<file path="config.mk">
export PLATFORM = ihp-sg13g2
export DESIGN_NAME = seq_ctrl
export DESIGN_NICKNAME = d
export VERILOG_FILES = /design/src/rtl/seq_ctrl.sv
export SDC_FILE = /design/constraint.sdc
export NUM_CORES = 1
export LEC_CHECK = 0
export BUFFER_PORTS_ARGS = -buffer_cell sg13g2_buf_2
export CAP_MARGIN = 15
export CELL_PAD_IN_SITES_DETAIL_PLACEMENT = 0
export CELL_PAD_IN_SITES_GLOBAL_PLACEMENT = 1
export CORE_MARGIN = 24
export CORE_UTILIZATION = 40
export DETAILED_ROUTE_END_ITERATION = 12
export GPL_ROUTABILITY_DRIVEN = 0
export PLACE_DENSITY_LB_ADDON = 0.1
export SLEW_MARGIN = 20
export SYNTH_ARGS = -nofsm -noshare
export SYNTH_HDL_FRONTEND = slang
export SYNTH_SLANG_ARGS = --single-unit
export TNS_END_PERCENT = 1
</file>
<file path="constraint.sdc">
create_clock -name clk -period 1.6 [get_ports clk]
set_input_delay 0.16 -clock clk [delete_from_list [all_inputs] [get_ports clk]]
set_output_delay 0.16 -clock clk [all_outputs]
set_load 0.005 [all_outputs]
</file>
<file path="src/rtl/seq_ctrl.sv">
// seq_ctrl: instruction sequencer for a small accumulator machine.
//   Steps IDLE -> FETCH -> DECODE -> EXEC -> FETCH ... until a HALT opcode or
//   a memory timeout parks it in HALT. Only clr leaves HALT.
// Ports:
//   clk       rising-edge clock
//   clr       asynchronous active-low reset
//   start     begin execution from IDLE
//   op        opcode field from the instruction register (latched in DECODE)
//   zero      accumulator X equals zero (used by JZ in EXEC)
//   mem_rdy   memory completes the current access this cycle
//   inst_en   {PC_EN, INST_EN, ADDR_EN, Y_EN, OP_EN, X_EN}
//   mux_sum   00 pass Y, 01 X+Y, 10 X-Y, 11 address to PC
//   mux_y     drive X onto the memory write bus
//   r, we     memory read / write strobes
//   en_fetch  instruction-fetch cycle
//   busy      in FETCH, DECODE or EXEC
//   halted    in HALT
//   fault     sticky memory-timeout flag
//   icount    retired-instruction counter (wraps)
module seq_ctrl #(
   parameter int WAIT_MAX = 15,
   parameter int CNT_W    = 8
) (
   input  logic             clk,
   input  logic             clr,
   input  logic             start,
   input  logic [2:0]       op,
   input  logic             zero,
   input  logic             mem_rdy,
   output logic [5:0]       inst_en,
   output logic [1:0]       mux_sum,
   output logic             mux_y,
   output logic             r,
   output logic             we,
   output logic             en_fetch,
   output logic             busy,
   output logic             halted,
   output logic             fault,
   output logic [CNT_W-1:0] icount
);

   typedef enum logic [2:0] {
      IDLE   = 3'd0,
      FETCH  = 3'd1,
      DECODE = 3'd2,
      EXEC   = 3'd3,
      HALT   = 3'd4
   } state_t;

   typedef enum logic [2:0] {
      OP_LOAD  = 3'b000,
      OP_ADD   = 3'b001,
      OP_SUB   = 3'b010,
      OP_STORE = 3'b011,
      OP_JMP   = 3'b100,
      OP_JZ    = 3'b101,
      OP_NOP   = 3'b110,
      OP_HALT  = 3'b111
   } opcode_t;

   localparam int WC_W = (WAIT_MAX < 2) ? 1 : $clog2(WAIT_MAX + 1);
   // Last tolerated wait cycle: the counter holds the number of earlier
   // consecutive wait cycles, so the WAIT_MAX-th one sees WAIT_MAX-1.
   localparam logic [WC_W-1:0] WLAST = WC_W'(WAIT_MAX - 1);

   state_t          state;
   logic [2:0]      op_q;
   logic [WC_W-1:0] wcnt;
   logic            pending;
   logic            timeout;

   // Memory-bound states: FETCH and the four memory opcodes (op_q[2]==0).
   assign pending = (state == FETCH) || (state == EXEC && !op_q[2]);
   // A ready strobe in the final wait cycle wins over the timeout.
   assign timeout = pending && !mem_rdy && (wcnt == WLAST);

   always_ff @(posedge clk or negedge clr) begin
      if (!clr) begin
         state  <= IDLE;
         op_q   <= 3'b000;
         wcnt   <= '0;
         icount <= '0;
         fault  <= 1'b0;
      end else begin
         // Counter only survives while the same access is still outstanding.
         if (pending && !mem_rdy && !timeout) wcnt <= wcnt + WC_W'(1);
         else                                 wcnt <= '0;

         case (state)
            IDLE:   if (start) state <= FETCH;
            FETCH: begin
               if (mem_rdy)      state <= DECODE;
               else if (timeout) begin
                  state <= HALT;
                  fault <= 1'b1;
               end
            end
            DECODE: begin
               op_q  <= op;
               state <= EXEC;
            end
            EXEC: begin
               case (op_q)
                  OP_LOAD, OP_ADD, OP_SUB, OP_STORE: begin
                     if (mem_rdy) begin
                        state  <= FETCH;
                        icount <= icount + CNT_W'(1);
                     end else if (timeout) begin
                        state <= HALT;
                        fault <= 1'b1;
                     end
                  end
                  OP_JMP, OP_JZ, OP_NOP: begin
                     state  <= FETCH;
                     icount <= icount + CNT_W'(1);
                  end
                  default: state <= HALT;
               endcase
            end
            HALT:    state <= HALT;
            default: state <= IDLE;
         endcase
      end
   end

   always_comb begin
      inst_en  = 6'b000000;
      mux_sum  = 2'b00;
      mux_y    = 1'b0;
      r        = 1'b0;
      we       = 1'b0;
      en_fetch = 1'b0;
      busy     = 1'b0;
      halted   = 1'b0;
      case (state)
         FETCH: begin
            busy     = 1'b1;
            r        = 1'b1;
            en_fetch = 1'b1;
            if (mem_rdy) inst_en = 6'b110010;
         end
         DECODE: begin
            busy    = 1'b1;
            inst_en = 6'b001000;
         end
         EXEC: begin
            busy = 1'b1;
            case (op_q)
               OP_LOAD, OP_ADD, OP_SUB: begin
                  r       = 1'b1;
                  mux_sum = op_q[1:0];
                  if (mem_rdy) inst_en = 6'b000101;
               end
               OP_STORE: begin
                  we    = 1'b1;
                  mux_y = 1'b1;
               end
               OP_JMP: begin
                  mux_sum = 2'b11;
                  inst_en = 6'b100000;
               end
               OP_JZ: begin
                  if (zero) begin
                     mux_sum = 2'b11;
                     inst_en = 6'b100000;
                  end
               end
               default: ;
            endcase
         end
         HALT:    halted = 1'b1;
         default: ;
      endcase
   end

endmodule
</file>
<file path="ihp-sg13g2_excerpts/config.mk">
# Excerpt of ihp-sg13g2/config.mk
# A value set with ?= is a default, which the design's own settings replace.
export DONT_USE_CELLS += \
sg13g2_lgcp_1 \
sg13g2_sighold \
sg13g2_slgcp_1 \
sg13g2_dfrbp_2
export MIN_ROUTING_LAYER    ?= Metal2
export MAX_ROUTING_LAYER    ?= Metal5
</file>
<file path="ihp-sg13g2_excerpts/tech.lef">
# Excerpt of ihp-sg13g2/lef/sg13g2_tech.lef
LAYER Metal1
  TYPE ROUTING ;
  DIRECTION HORIZONTAL ;
  PITCH 0.42 ;
  WIDTH 0.16 ;
END Metal1
LAYER Metal2
  TYPE ROUTING ;
  DIRECTION VERTICAL ;
  PITCH 0.48 ;
  WIDTH 0.20 ;
END Metal2
LAYER Metal3
  TYPE ROUTING ;
  DIRECTION HORIZONTAL ;
  PITCH 0.42 ;
  WIDTH 0.20 ;
END Metal3
LAYER Metal4
  TYPE ROUTING ;
  DIRECTION VERTICAL ;
  PITCH 0.48 ;
  WIDTH 0.20 ;
END Metal4
LAYER Metal5
  TYPE ROUTING ;
  DIRECTION HORIZONTAL ;
  PITCH 0.42 ;
  WIDTH 0.20 ;
END Metal5
# Excerpt of ihp-sg13g2/lef/sg13g2_stdcell.lef
SITE CoreSite
  CLASS CORE ;
  SIZE 0.48 BY 3.78 ;
END CoreSite
</file>
<file path="ihp-sg13g2_excerpts/setRC.tcl">
# Excerpt of ihp-sg13g2/setRC.tcl
# Resistance in kohm and capacitance in pF, per um of wire. Final timing uses extracted values instead.
set_layer_rc -layer Metal2 -resistance 2.53519E-03 -capacitance 1.69121E-04
set_layer_rc -layer Metal3 -resistance 1.54329E-03 -capacitance 1.82832E-04
set_layer_rc -layer Metal4 -resistance 6.31424E-04 -capacitance 1.66454E-04
set_layer_rc -layer Metal5 -resistance 6.84051E-04 -capacitance 8.57431E-05
set_wire_rc -signal -resistance 2.07259E-03 -capacitance 1.73072E-04
set_wire_rc -clock -resistance 2.48603E-03 -capacitance 1.44812E-04
</file>
<file path="ihp-sg13g2_excerpts/cells.lib">
/* An excerpt, not the whole library; the values are those that the flow read. It holds, for a
   selection of cell families, the type with the most total area after synthesis of run 1. It also
   covers part of the worst setup path after synthesis of run 1. Some of that path's arcs have their
   delay table, with only the index points near the path's slews and loads. Of an arc's conditions,
   only those that set its delay on the path are kept. Other cells, attributes and tables are
   omitted. */
/* ihp-sg13g2/lib/sg13g2_stdcell_typ_1p20V_25C.lib */
library (sg13g2_stdcell_typ_1p20V_25C) {
  delay_model : table_lookup;
  capacitive_load_unit (1,pf);
  leakage_power_unit : "1pW";
  time_unit : "1ns";
  voltage_unit : "1V";
  nom_temperature : 25;
  nom_voltage : 1.2;
  operating_conditions (sg13g2_stdcell_typ_1p20V_25C) {
    process : 1;
    temperature : 25;
    voltage : 1.2;
  }
  lu_table_template (TIMING_DELAY_7x7ds1) {
    variable_1 : input_net_transition;
    variable_2 : total_output_net_capacitance;
  }
  cell (sg13g2_a21oi_1) {
    area : 9.072;
    cell_leakage_power : 114.477;
    pin (Y) {
      direction : "output";
      function : "!((A1*A2)+B1)";
    }
    pin (A1) {
      direction : "input";
      capacitance : 0.00301392;
    }
    pin (A2) {
      direction : "input";
      capacitance : 0.00304949;
    }
    pin (B1) {
      direction : "input";
      capacitance : 0.00287829;
    }
  }
  cell (sg13g2_buf_4) {
    area : 14.5152;
    pin (X) {
      direction : "output";
      function : "A";
      timing () {
        related_pin : "A";
        timing_sense : positive_unate;
        timing_type : combinational;
        cell_fall (TIMING_DELAY_7x7ds1) {
          index_1 ("0.0186, 0.0966");
          index_2 ("0.001, 0.0936");
          values ( \
            "0.0624446, 0.126646", \
            "0.0998451, 0.165055" \
          );
        }
      }
    }
    pin (A) {
      direction : "input";
      capacitance : 0.00370215;
    }
  }
  cell (sg13g2_buf_8) {
    area : 23.5872;
    pin (X) {
      direction : "output";
      function : "A";
      timing () {
        related_pin : "A";
        timing_sense : positive_unate;
        timing_type : combinational;
        cell_rise (TIMING_DELAY_7x7ds1) {
          index_1 ("0.0186, 0.0966");
          index_2 ("0.001, 0.1872");
          values ( \
            "0.0558704, 0.128711", \
            "0.0936785, 0.167695" \
          );
        }
      }
    }
    pin (A) {
      direction : "input";
      capacitance : 0.00856578;
    }
  }
  cell (sg13g2_dfrbpq_1) {
    area : 48.9888;
    cell_leakage_power : 510.516;
    pin (Q) {
      direction : "output";
      function : "IQ";
      timing () {
        related_pin : "CLK";
        timing_sense : non_unate;
        timing_type : rising_edge;
        cell_rise (TIMING_DELAY_7x7ds1) {
          index_1 ("0.0186, 0.0966");
          index_2 ("0.001, 0.0234");
          values ( \
            "0.156312, 0.221556", \
            "0.193883, 0.259702" \
          );
        }
      }
    }
    pin (CLK) {
      direction : "input";
      capacitance : 0.00276968;
    }
    pin (D) {
      direction : "input";
      capacitance : 0.00141962;
    }
    pin (RESET_B) {
      direction : "input";
      capacitance : 0.00508666;
    }
    ff (IQ,IQN) {
      clear : "RESET_B'";
      clocked_on : "CLK";
      next_state : "D";
    }
  }
  cell (sg13g2_nand3_1) {
    area : 9.072;
    pin (Y) {
      direction : "output";
      function : "!(A*B*C)";
      timing () {
        related_pin : "C";
        timing_sense : negative_unate;
        timing_type : combinational;
        cell_fall (TIMING_DELAY_7x7ds1) {
          index_1 ("0.174, 0.3294, 0.6408");
          index_2 ("0.001, 0.0234");
          values ( \
            "0.099889, 0.250183", \
            "0.123249, 0.295429", \
            "0.153729, 0.37037" \
          );
        }
      }
    }
    pin (A) {
      direction : "input";
      capacitance : 0.00287977;
    }
    pin (B) {
      direction : "input";
      capacitance : 0.00300949;
    }
    pin (C) {
      direction : "input";
      capacitance : 0.00297917;
    }
  }
  cell (sg13g2_nand3b_1) {
    area : 12.7008;
    pin (Y) {
      direction : "output";
      function : "!(!A_N*B*C)";
      timing () {
        related_pin : "B";
        timing_sense : negative_unate;
        timing_type : combinational;
        cell_fall (TIMING_DELAY_7x7ds1) {
          index_1 ("0.0186, 0.0966, 0.174");
          index_2 ("0.001, 0.0234, 0.039");
          values ( \
            "0.0562315, 0.19242, 0.285745", \
            "0.0810279, 0.225939, 0.319727", \
            "0.0980159, 0.25704, 0.352557" \
          );
        }
      }
    }
    pin (A_N) {
      direction : "input";
      capacitance : 0.00222256;
    }
    pin (B) {
      direction : "input";
      capacitance : 0.00297309;
    }
    pin (C) {
      direction : "input";
      capacitance : 0.00298984;
    }
  }
  cell (sg13g2_nor2_1) {
    area : 7.2576;
    cell_leakage_power : 82.9235;
    pin (Y) {
      direction : "output";
      function : "!(A+B)";
    }
    pin (A) {
      direction : "input";
      capacitance : 0.00304068;
    }
    pin (B) {
      direction : "input";
      capacitance : 0.00291906;
    }
  }
  cell (sg13g2_nor3_2) {
    area : 16.3296;
    pin (Y) {
      direction : "output";
      function : "!(A+B+C)";
      timing () {
        related_pin : "A";
        timing_sense : negative_unate;
        timing_type : combinational;
        cell_rise (TIMING_DELAY_7x7ds1) {
          index_1 ("0.0186, 0.0966, 0.174");
          index_2 ("0.001, 0.0468, 0.078");
          values ( \
            "0.0698204, 0.274513, 0.411829", \
            "0.0948904, 0.301871, 0.439684", \
            "0.109775, 0.323608, 0.461461" \
          );
        }
      }
    }
    pin (A) {
      direction : "input";
      capacitance : 0.00575969;
    }
    pin (B) {
      direction : "input";
      capacitance : 0.0057518;
    }
    pin (C) {
      direction : "input";
      capacitance : 0.00557185;
    }
  }
  cell (sg13g2_xnor2_1) {
    area : 14.5152;
    cell_leakage_power : 194.767;
    pin (Y) {
      direction : "output";
      function : "!(A^B)";
      timing () {
        related_pin : "B";
        timing_sense : positive_unate;
        timing_type : combinational;
        when : "A";
        cell_fall (TIMING_DELAY_7x7ds1) {
          index_1 ("0.0186, 0.0966, 0.174");
          index_2 ("0.001, 0.0234, 0.039");
          values ( \
            "0.0719399, 0.16319, 0.226812", \
            "0.103958, 0.197621, 0.261463", \
            "0.124748, 0.219568, 0.283388" \
          );
        }
      }
    }
    pin (A) {
      direction : "input";
      capacitance : 0.00562179;
    }
    pin (B) {
      direction : "input";
      capacitance : 0.00508831;
    }
  }
}
</file>
# --- Word level (Yosys, flattened, before mapping) ---
# Cells that the tools add are included.
totals:
  word_cells: 67
  input_bits: 8
  register_bits: 19
  out_inout_bits: 23
op_classes:
  muxes: 28
  reduce_logical: 18
  n_eq_ne: 14
  n_addsub: 2
op_table:
  columns: ["cell", "count"]
  rows:
  - ["6-bit case mux with 3 select lines", 2]
  - ["8-bit case mux with 2 select lines", 1]
  - ["3-bit two-way mux", 5]
  - ["3-bit case mux with 5 select lines", 1]
  - ["3-bit by 2-bit == test with 1-bit output, second input constant", 4]
  - ["3-bit == test, second input constant", 4]
  - ["6-bit two-way mux", 2]
  - ["1-bit two-way mux", 9]
  - ["3-bit OR reduction", 3]
  - ["8-bit by 1-bit adder with 8-bit output, second input constant", 1]
  - ["8-bit two-way mux", 1]
  - ["3-bit by 1-bit == test with 1-bit output, second input constant", 2]
  - ["3-bit zero test", 2]
  - ["2-bit case mux with 3 select lines", 1]
  - ["3-bit case mux with 2 select lines", 1]
  - ["4-bit by 1-bit adder with 4-bit output, second input constant", 1]
  - ["4-bit == test, second input constant", 1]
  - ["1-bit logical AND", 4]
  - ["2-bit two-way mux", 2]
  - ["4-bit two-way mux", 1]
  - ["2-bit inequality test, second input constant", 2]
  - ["1-bit case mux with 2 select lines", 2]
  - ["2-bit nonzero test", 2]
  - ["4-bit OR reduction", 1]
  - ["5 further kinds", 7]

# --- Depth between registers and ports, before layout ---
# Gate-level depths: netlist of run 1.
logic_depth:
  ltp_word: 9
  depth_mapped: 7
  depth_no_buf: 4

# --- Worst setup path before layout of run 1 ---
# No wires, ideal clock.
synth_timing:
  path_kind: "reg-to-reg"
  startpoint: "register state[1]"
  endpoint: "register icount[4]"
  required_ns: 1.477
  path_slack_ns: 0.630
  arrival_ns: 0.847
  period_less_slack_ns: 0.970
  setup_ns: 0.123
  path_buffers: 2
  stages_incl_launch_ff: 7
  path_cell_list: "dfrbpq_1 buf_8 nand3b_1 buf_4 nor3_2 nand3_1 xnor2_1"
synth_between:
  elab_chain_len: 2
synth_lines:
  columns: ["element", "line_no", "text"]
  rows:
  - ["from (decl)", "66", "state_t state;"]
  - ["from (signal assigned)", "79", "state <= IDLE;"]
  - ["from (signal assigned)", "90", "IDLE: if (start) state <= FETCH;"]
  - ["from (signal assigned)", "92", "if (mem_rdy) state <= DECODE;"]
  - ["3-bit by 2-bit == test with 1-bit output", "89", "case (state)"]
  - ["3-bit AND reduction (no line)", null, null]
  - ["to (signal assigned)", "107", "icount <= icount + CNT_W'(1);"]
  - ["to (signal assigned)", "115", "icount <= icount + CNT_W'(1);"]
  - ["to (decl)", "39", "output logic [CNT_W-1:0] icount"]
# No other way between the ends.
# A chain may end at the register's enable or synchronous reset.

# --- Worst setup path in the final report of run 1 ---
layout_timing:
  startpoint: "register state[2]"
  endpoint: "output port inst_en[0]"
layout_between:
  elab_chain_len: 2
  word_cells_on_any_way: 4
  cone_classes: "eq/ne: 3; mux: 1"
layout_lines:
  columns: ["element", "line_no", "text"]
  rows:
  - ["3-bit by 2-bit == test with 1-bit output or 3-bit by 1-bit == test with 1-bit output (tied branches)", "135", "case (state)"]
  - ["6-bit case mux with 3 select lines *", "135", null]
  - ["to (decl)", "30", "output logic [5:0] inst_en,"]
# Every way passes the cells marked *; elsewhere a longest branch is shown, timed or not.

# --- Cells and area after synthesis of run 1, for the excerpt's cell types ---
synth_cell_usage:
  columns: ["lib_cell", "count", "area_um2"]
  rows:
  - ["dfrbpq_1", 19, 930.8]
  - ["xnor2_1", 8, 116.1]
  - ["nor2_1", 12, 87.1]
  - ["a21oi_1", 7, 63.5]
  - ["nand3b_1", 4, 50.8]
  - ["nand3_1", 5, 45.4]
  - ["buf_4", 2, 29.0]
  - ["buf_8", 1, 23.6]
  - ["nor3_2", 1, 16.3]
  - ["types not in the excerpt (14)", 46, 433.6]
  - ["total", 105, 1796.3]

# --- Worst setup path after synthesis of run 1, arc by arc ---
# No wires, ideal clock.
synth_path_start:
  path_kind: "reg-to-reg"
  launch_clock_arrival_ns: 0.0000
synth_arcs:
  columns: ["lib_cell", "arc", "edge_in_out", "input_transition_ns", "load_pF", "arc_delay_ns"]
  rows:
  - ["dfrbpq_1", "CLK -> Q", "rise -> rise", 0.0000, 0.0087, 0.1698]
  - ["buf_8", "A -> X", "rise -> rise", 0.0467, 0.0274, 0.0799]
  - ["nand3b_1", "B -> Y", "rise -> fall", 0.0284, 0.0036, 0.0749]
  - ["buf_4", "A -> X", "fall -> fall", 0.0599, 0.0257, 0.0995]
  - ["nor3_2", "A -> Y", "fall -> rise", 0.0356, 0.0269, 0.1913]
  - ["nand3_1", "C -> Y", "rise -> fall", 0.2021, 0.0051, 0.1321]
  - ["xnor2_1", "B -> Y", "fall -> fall", 0.0809, 0.0014, 0.0993]
synth_capture:
  arrival_ns: 0.8469
  required_ns: 1.4773
  path_slack_ns: 0.6304

==> metrics.log, run 1 <==
INFO  metric number_of_antenna_violations_at_the_first_check_in_global_routing = 0
INFO  metric first_pass_grt_wire_length = 5.08 mm
INFO  metric drv_fanout = 0
INFO  metric fillCellCount = 259
INFO  metric synth.ff_latch_count = 19
INFO  metric power.sequential.fraction = 0.584
INFO  metric ios = 31
INFO  metric synth_top_area_cell = dfrbpq_1
INFO  metric hold_viol_final = 0
INFO  metric cts_buffers = 5
INFO  metric power_report.internal_total = 1150 uW
INFO  metric diodes_inserted = 0
INFO  metric power.share.clock = 0.103
INFO  metric mappedNetlistNets = 113
INFO  metric path_max_fanout = 7
INFO  metric max_slew_margin = 0.887
INFO  metric worst_ep_arrival_time = 1.10 ns
INFO  metric nNetsFinal = 149
INFO  metric syn_inst = 105
INFO  metric drt_antenna_net_count = 0
INFO  metric setup_tns_after_final_layout = 0 ns
INFO  metric remaining_drc_errors = 0
INFO  metric synth.yosys.warnings = 1
INFO  metric synthesis.area_per_instance = 17.1 um2
INFO  metric initialDrtViolationCount = 21
INFO  metric via_per_inst = 5.38
INFO  metric layout-drive-gt1-share = 0.257
INFO  metric clock_sink_count = 19
INFO  metric clk_latency = 0.19 ns
INFO  metric placement.io_buffers = 30
INFO  metric clock-root-buffer = buf_2
INFO  metric cellLeakagePower = 0.146 uW
INFO  metric initial_utilization = 0.419
INFO  metric required = 1.44 ns
INFO  metric num_vias = 753
INFO  metric switching_power = 428 uW
INFO  metric combPwrFrac = 0.313
INFO  metric post-dp-hpwl = 2.70 mm
INFO  metric whs = 0.164 ns
INFO  metric timing.critical_path.to_type = output pin
INFO  metric yosys-top-cells-area = dfrbpq_1, xnor2_1, nor2_1
INFO  metric deepest_level_of_the_cts_h_tree = 2
INFO  metric cts_buffer_depth = 2
INFO  metric timing.final.crit_share = 0.785
INFO  metric finClkSkew = 0.00920 ns
INFO  metric n_tap_cell = 0
INFO  metric power.switching_fraction = 0.271
INFO  metric syn_area = 1800 um2
INFO  metric final_max_slew_viol_count = 0
INFO  metric placeableCoreArea = 4290 um2
INFO  metric fp.dieH = 115 um
INFO  metric grt_pass1_vias = 816
INFO  metric areaGrowthSynthToFinish = 15.9%
INFO  metric cts_setup_buffers = 0
INFO  metric synth.yosys.seq_area_share = 0.518
INFO  metric clkSlewWorstSetupHoldPaths = 0.06 ns
INFO  metric power_density = 759 nW/um2
INFO  metric grt_util_all_layers = 0.0368
INFO  metric worst_hold_path_type = input pin to flip-flop
INFO  metric detail_route.first_pass.iterations = 4
INFO  metric grt_max_degree = 9
INFO  metric finalCriticalPeriod = 1.26 ns
INFO  metric yosysUniqueCellTypes = 23
INFO  metric max_freq = 796 MHz
INFO  metric instances_no_fill = 140
INFO  metric layout_setup_ws = 0.343 ns
INFO  metric cts_resized = 0
INFO  metric finalSetupViolations = 0
INFO  metric dpl.cell_count = 134
INFO  metric grt_overflow_total = 0
INFO  metric outcome = completed
INFO  metric rsz0062_at_grt = no
INFO  metric cts_tree = built
INFO  metric dp_worst_setup_slack = 0.495 ns
INFO  metric netlist.area_leader.share = 0.518
INFO  metric irDropWorstVdd = 3.85 mV
INFO  metric worstSetupPathType = flip-flop to output pin
INFO  metric postCtsHoldBufs = 0
INFO  metric start_kind = flip-flop
INFO  metric drt_wl_total = 3.30 mm
INFO  metric dieWidth = 115 um
INFO  metric post-route-util = 0.485
INFO  metric rows = 17
INFO  metric worst_max_slew_pin_slew = 0.283 ns
INFO  metric die-area = 13200 um2
INFO  metric routed_wire_length_per_instance = 23.5 um
INFO  metric cap_viol_max_count = 0
[cell usage after synthesis (all sizes together)]
cell type,number
a21o,1
a21oi,7
and2,5
and3,3
buf,6
dfrbpq,19
inv,6
mux2,3
nand2,7
nand2b,4
nand3,5
nand3b,4
nand4,2
nor2,12
nor2b,2
nor3,4
o21ai,2
or2,3
xnor2,8
xor2,2
[metal layers]
metal	track usage	routed length (um)	up-vias
Metal5	0	0	-
Metal4	0	23	0
Metal3	0.0552	1340	3
Metal2	0.0971	1930	325
Metal1	-	-	425
[final timing paths]
check | startpoint | endpoint | slack [ns] | depth (start not counted)
max | state[2] | inst_en[0] | 0.34 | 6
min | start | state[0] | 0.16 | 3
max reg2reg | op_q[2] | icount[4] | 0.49 | 5
min reg2reg | icount[7] | icount[7] | 0.29 | 1
max in group asynchronous | clr | op_q[0] | 1.11 | 2
min in group asynchronous | clr | state[2] | 0.21 | 1
[final cells by class]
class                      count  area, um2  area share
sequential                    19        931       0.447
multi-input combinational     74        758       0.364
timing repair buffer          35        308       0.148
clock buffer                   5       45.4      0.0218
inverter                       6       32.7      0.0157
clock inverter                 1       5.44     0.00262
[cell families (layout without fill, tap and decap cells)]
kind of cell           Yosys count  count (layout)  synth area share
XOR/XNOR                        10              10            0.0808
AO/OA/AOI/OAI                   10              10            0.0525
multiplexers                     3               3            0.0303
flip-flops                      19              19             0.518
buffers and inverters           12              47            0.0596
AND/OR/NAND/NOR                 51              51             0.259
[sequential cells by signal, summed over array words and instances, names as in the netlist]
name    cells
op_q        3
wcnt        4
fault       1
state       3
icount      8
[power by group through the flow]
stage          Sequential [uW]  Combinational (uW)  Clock, uW
6_report                   923                 495        162
2_1_floorplan              911                 355          0
3_3_place_gp               928                 506          0
4_1_cts                    925                 508        168
3_5_place_dp               936                 506          0
5_1_grt                    943                 562        182
[per-stage QoR]
step           power, uW  area, um2
4_1_cts             1600       2080
6_report            1580       2080
2_1_floorplan       1270       1800
3_3_place_gp        1430       2030
5_1_grt             1690       2080
3_5_place_dp        1440       2030
[critical path: stages, from the launching register on]
cell and delay (ns):
dfrbpq_1 0.23, nand3b_1 0.17, buf_1 0.16, nor2_1 0.07, and2_1 0.11, and2_1 0.10
buf_2 0.08
[placed cells by master (no fill, tap or decap)]
cell,count
nor3_1,3
buf_2,35
nand2_1,7
nor2_1,12
nor3_2,1
nand3_1,5
xnor2_1,8
and3_1,3
buf_1,5
a21oi_1,7
dfrbpq_1,19
and2_1,5
nand3b_1,4
inv_1,7
or2_1,3
o21ai_1,2
nor2b_1,2
xor2_1,2
mux2_1,3
nand2b_1,4
a21o_1,1
nand4_1,2
(Power assumes the default switching activity.)
==> inputs of run 2 (changes only) <==
==> constraint.sdc (replaced) <==
create_clock -name clk -period 1.25 [get_ports clk]
set_input_delay 0.125 -clock clk [delete_from_list [all_inputs] [get_ports clk]]
set_output_delay 0.125 -clock clk [all_outputs]
set_load 0.005 [all_outputs]
==> metrics.log, run 2 (same netlist as run 1, synthesis figures left out) <==
INFO  metric regMostFlops = icount
INFO  metric post-dp-hpwl = 2.65 mm
INFO  metric post_dp_cell_area = 2030 um2
INFO  metric layout-drive-gt1-share = 0.284
INFO  metric n_tap_cell = 0
INFO  metric required = 1.12 ns
INFO  metric hold_viol_final = 0
INFO  metric die-area = 13200 um2
INFO  metric rows = 17
INFO  metric deepest_level_of_the_cts_h_tree = 2
INFO  metric highest_layer = Metal5
INFO  metric drt_antenna_net_count = 0
INFO  metric clock-root-buffer = buf_2
INFO  metric max_slew_margin = 0.894
INFO  metric grt_overflow_total = 0
INFO  metric largest_reg_flops = 8
INFO  metric worstPathCellList = nand3b_1 > buf_2 > nor2_1 > and2_1 > and2_1 > buf_2
INFO  metric clkSlewWorstSetupHoldPaths = 0.06 ns
INFO  metric max_freq = 873 MHz
INFO  metric power_density = 971 nW/um2
INFO  metric cts_buffers = 5
INFO  metric placement.io_buffers = 30
INFO  metric grt_max_degree = 9
INFO  metric grt_pass1_vias = 813
INFO  metric initialDrtViolationCount = 32
INFO  metric cpMaxStageDelayCell = dfrbpq_2
INFO  metric clk_latency = 0.19 ns
INFO  metric drv_fanout = 0
INFO  metric num_vias = 771
INFO  metric dieWidth = 115 um
INFO  metric postCtsHoldBufs = 0
INFO  metric timing.critical_path.to_type = output pin
INFO  metric path_max_fanout = 7
INFO  metric worstSetupPathType = flip-flop to output pin
INFO  metric cap_viol_max_count = 0
INFO  metric timing.critical_path.max_delay_family = simple AND/OR/NAND/NOR gates
INFO  metric worst_ep_arrival_time = 1.02 ns
INFO  metric wl_metal2 = 1.87 mm
INFO  metric ios = 31
INFO  metric areaGrowthSynthToFinish = 16.8%
INFO  metric cts_buffer_depth = 2
INFO  metric final_max_slew_viol_count = 0
INFO  metric top_regs = icount x8, wcnt x4
INFO  metric clock_sink_count = 19
INFO  metric detail_route.first_pass.iterations = 4
INFO  metric outcome = completed
INFO  metric routed_wire_length_per_instance = 23.0 um
INFO  metric layout_setup_ws = 0.105 ns
INFO  metric dp_worst_setup_slack = 0.216 ns
INFO  metric layout_commonest_cell = buf_2
INFO  metric design_power_total = 2040 uW
INFO  metric worst_hold_path_type = input pin to flip-flop
INFO  metric finalSetupViolations = 0
INFO  metric timing.final.crit_share = 0.916
INFO  metric finalCriticalPeriod = 1.15 ns
INFO  metric placeableCoreArea = 4290 um2
INFO  metric cts_tree = built
INFO  metric cellLeakagePower = 0.146 uW
INFO  metric fillCellCount = 261
INFO  metric drt_wl_total = 3.24 mm
INFO  metric worst_max_slew_pin_slew = 0.265 ns
INFO  metric remaining_drc_errors = 0
INFO  metric metal4RoutedLength = 17 um
INFO  metric irDropWorstVdd = 5.15 mV
INFO  metric nNetsFinal = 150
INFO  metric number_of_antenna_violations_at_the_first_check_in_global_routing = 0
INFO  metric max_stage_delay = 0.21 ns
INFO  metric first_pass_grt_wire_length = 5.01 mm
INFO  metric routed-wl-metal3 = 1.33 mm
INFO  metric finish.instance_area = 2100 um2
INFO  metric initial_utilization = 0.419
INFO  metric diodes_inserted = 0
INFO  metric grt_util_all_layers = 0.0362
INFO  metric via_per_inst = 5.47
INFO  metric critical_path_buffers_and_inverters = 2
INFO  metric start_kind = flip-flop
INFO  metric fp.dieH = 115 um
INFO  metric layout_common_cells = buf_2, dfrbpq_1, nor2_1, xnor2_1
INFO  metric finClkSkew = 0.00958 ns
[run 2: stage by stage]
stage / instances / util / TNS, ns / hold WS (ns)
after floorplan: 105 / - / 0 / 0.222
after global placement: 134 / 0.474 / 0 / 0.274
final: 141 / 0.489 / 0 / 0.129
after detailed placement: 134 / 0.474 / 0 / 0.277
after CTS: 140 / 0.485 / 0 / 0.123
after global routing: 141 / 0.489 / -0.0213 / 0.106
[run 2: cell type report]
| class | count | area [um2] | share of cell area |
|---|---|---|---|
| flip-flops and latches | 19 | 934 | 0.446 |
| repair buffers | 36 | 318 | 0.151 |
| multi-input cells | 74 | 762 | 0.363 |
| inverters | 6 | 32.7 | 0.0156 |
| clock inverters | 1 | 5.44 | 0.00260 |
| clock buffers | 5 | 45.4 | 0.0216 |
[run 2: path summary, 6_finish.rpt]
path / startpoint / end / slack (ns) / cells past startpoint
max: state[2] / inst_en[0] / 0.10 / 6
min: op[1] / op_q[1] / 0.13 / 2
max reg2reg: state[2] / icount[7] / 0.15 / 5
min reg2reg: state[2] / state[1] / 0.28 / 1
max in group asynchronous: clr / op_q[0] / 0.78 / 2
min in group asynchronous: clr / state[2] / 0.17 / 1
[run 2: per-layer routing]
metal / GRT usage / vias up
Metal1: - / 427
Metal2: 0.0937 / 333
Metal3: 0.0557 / 9
Metal4: 0 / 2
Metal5: 0 / -
[run 2: report_power, final]
part	switching [uW]	internal, uW
Combinational	307	341
Clock	123	81.8
Sequential	114	1070
Total	544	1490
[run 2: repair_timing]
action / 4_1_cts / 5_1_grt
hold endpoints to repair: 0 / 0
gates resized for setup: 0 / 4
setup buffers: 0 / 1
endpoints found under the setup margin: 0 / 4
==> inputs of run 3 (changes only) <==
--- a/config.mk
+++ b/config.mk
@@ -5,7 +5,7 @@
 export SDC_FILE = /design/constraint.sdc
 export NUM_CORES = 1
 export LEC_CHECK = 0
-export BUFFER_PORTS_ARGS = -buffer_cell sg13g2_buf_2
+export BUFFER_PORTS_ARGS = -buffer_cell sg13g2_buf_4
 export CAP_MARGIN = 15
 export CELL_PAD_IN_SITES_DETAIL_PLACEMENT = 0
 export CELL_PAD_IN_SITES_GLOBAL_PLACEMENT = 1
==> metrics.log, run 3 (same netlist as run 1, synthesis figures left out) <==
INFO  metric max_slew_margin = 0.893
INFO  metric first_pass_grt_wire_length = 5.16 mm
INFO  metric worst_hold_path_type = input pin to flip-flop
INFO  metric crit_path_frequent_cell = and2_1
INFO  metric initial_utilization = 0.419
INFO  metric deepest_level_of_the_cts_h_tree = 2
INFO  metric worst_max_slew_pin_slew = 0.268 ns
INFO  metric whs = 0.125 ns
INFO  metric combPwrFrac = 0.356
INFO  metric outcome = completed
INFO  metric cellLeakagePower = 0.138 uW
INFO  metric largest_reg_flops = 8
INFO  metric postCtsHoldBufs = 0
INFO  metric grt_util_all_layers = 0.0373
INFO  metric cap_viol_max_count = 0
INFO  metric final_max_slew_viol_count = 0
INFO  metric routed-wl-metal3 = 1.36 mm
INFO  metric power_density = 953 nW/um2
INFO  metric fp.dieH = 115 um
INFO  metric post-dp-hpwl = 2.69 mm
INFO  metric timing.critical_path.max_delay_family = simple AND/OR/NAND/NOR gates
INFO  metric die-area = 13200 um2
INFO  metric drt_wl_total = 3.33 mm
INFO  metric timing.critical_path.to_type = output pin
INFO  metric clkSlewWorstSetupHoldPaths = 0.06 ns
INFO  metric start_kind = flip-flop
INFO  metric worstPathCellList = nand3b_1 > buf_2 > nor2_1 > and2_1 > and2_1 > buf_4
INFO  metric finClkSkew = 0.00697 ns
INFO  metric placeableCoreArea = 4290 um2
INFO  metric wl_metal2 = 1.97 mm
INFO  metric dieWidth = 115 um
INFO  metric routed_wire_length_per_instance = 23.3 um
INFO  metric worst_ep_arrival_time = 1.03 ns
INFO  metric regMostFlops = icount
INFO  metric dpl.cell_count = 134
INFO  metric power.sequential.fraction = 0.548
INFO  metric power.switching_fraction = 0.263
INFO  metric setup_tns_after_final_layout = 0 ns
INFO  metric grt_max_degree = 9
INFO  metric power.share.clock = 0.096
INFO  metric remaining_drc_errors = 0
INFO  metric layout-drive-gt1-share = 0.287
INFO  metric detail_route.first_pass.iterations = 4
INFO  metric grt_pass1_vias = 817
INFO  metric clock-root-buffer = buf_2
INFO  metric cts_tree = built
INFO  metric instances_no_fill = 143
INFO  metric critical_path_buffers_and_inverters = 2
INFO  metric grt_overflow_total = 0
INFO  metric diodes_inserted = 0
INFO  metric max_stage_delay = 0.21 ns
INFO  metric required = 1.12 ns
INFO  metric clock_sink_count = 19
INFO  metric n_tap_cell = 0
INFO  metric worstSetupPathType = flip-flop to output pin
INFO  metric switching_power = 573 uW
INFO  metric clk_latency = 0.19 ns
INFO  metric cts_buffers = 5
INFO  metric top_regs = icount x8, wcnt x4
INFO  metric areaGrowthSynthToFinish = 27.1%
INFO  metric number_of_antenna_violations_at_the_first_check_in_global_routing = 0
INFO  metric nNetsFinal = 152
INFO  metric finalCriticalPeriod = 1.16 ns
INFO  metric timing.final.crit_share = 0.925
INFO  metric hold_viol_final = 0
INFO  metric initialDrtViolationCount = 41
INFO  metric drt_antenna_net_count = 0
INFO  metric cts_buffer_depth = 2
INFO  metric num_vias = 773
INFO  metric drv_fanout = 0
INFO  metric path_max_fanout = 6
INFO  metric power_report.internal_total = 1600 uW
INFO  metric finalSetupViolations = 0
INFO  metric layout_common_cells = buf_4, dfrbpq_1, nor2_1, xnor2_1
INFO  metric placement.io_buffers = 30
INFO  metric ios = 31
INFO  metric max_freq = 865 MHz
INFO  metric irDropWorstVdd = 7.09 mV
INFO  metric metal4RoutedLength = 4 um
INFO  metric cpMaxStageDelayCell = dfrbpq_2
INFO  metric via_per_inst = 5.41
INFO  metric layout_commonest_cell = buf_4
INFO  metric rows = 17
==> run 3: changes by cell type in the layout (fill, tap and decap cells not counted) <==
cell | before | now
buf_4 | 0 | 31
buf_2 | 36 | 6
buf_1 | 5 | 6
==> run 3: per-layer routing <==
layer	part of all wire	global-route usage
Metal5	0	0
Metal4	0.0012	0
Metal3	0.41	0.0574
Metal2	0.59	0.0967
==> run 3: worst paths after layout <==
path,startpoint,to,slack (ns),cells after the start
min in group asynchronous,clr,state[2],0.14,1
setup reg to reg,state[2],icount[4],0.18,5
hold / removal,op[2],op_q[2],0.12,2
setup / recovery,state[2],inst_en[2],0.09,6
max in group asynchronous,clr,icount[1],0.83,2
hold reg to reg,state[2],state[1],0.28,1
==> run 3: repair_timing <==
item | in CTS | in global routing
gates resized for setup | 1 | 3
setup buffers | 0 | 3
hold endpoints to repair | 0 | 0
pin swaps | 0 | 1
endpoints found under the setup margin | 1 | 6
==> run 3: final cells by class <==
type	instances	area, um2
timing repair buffer	38	503
fill	254	2000
inverter	6	32.7
clock inverter	1	5.44
clock buffer	5	45.4
multi-input combinational	74	762
sequential	19	934
==> run 3: power by group through the flow <==
stage,logic [uW],clock network [uW],registers (uW)
global placement,746,0,1190
floorplan,454,0,1170
global route,867,235,1210
detailed placement,749,0,1200
CTS,755,215,1190
finish,775,208,1190
==> run 3: stage by stage <==
| step | setup slack (ns) | utilization | total power, uW | area (um2) |
|---|---|---|---|---|
| 6_report | 0.0937 | 0.532 | 2180 | 2280 |
| 4_1_cts | 0.0150 | 0.524 | 2160 | 2250 |
| 3_3_place_gp | 0.241 | 0.512 | 1940 | 2190 |
| 2_1_floorplan | 0.280 | - | 1620 | 1800 |
| 5_1_grt | -0.0205 | 0.532 | 2320 | 2280 |
| 3_5_place_dp | 0.224 | 0.512 | 1950 | 2190 |
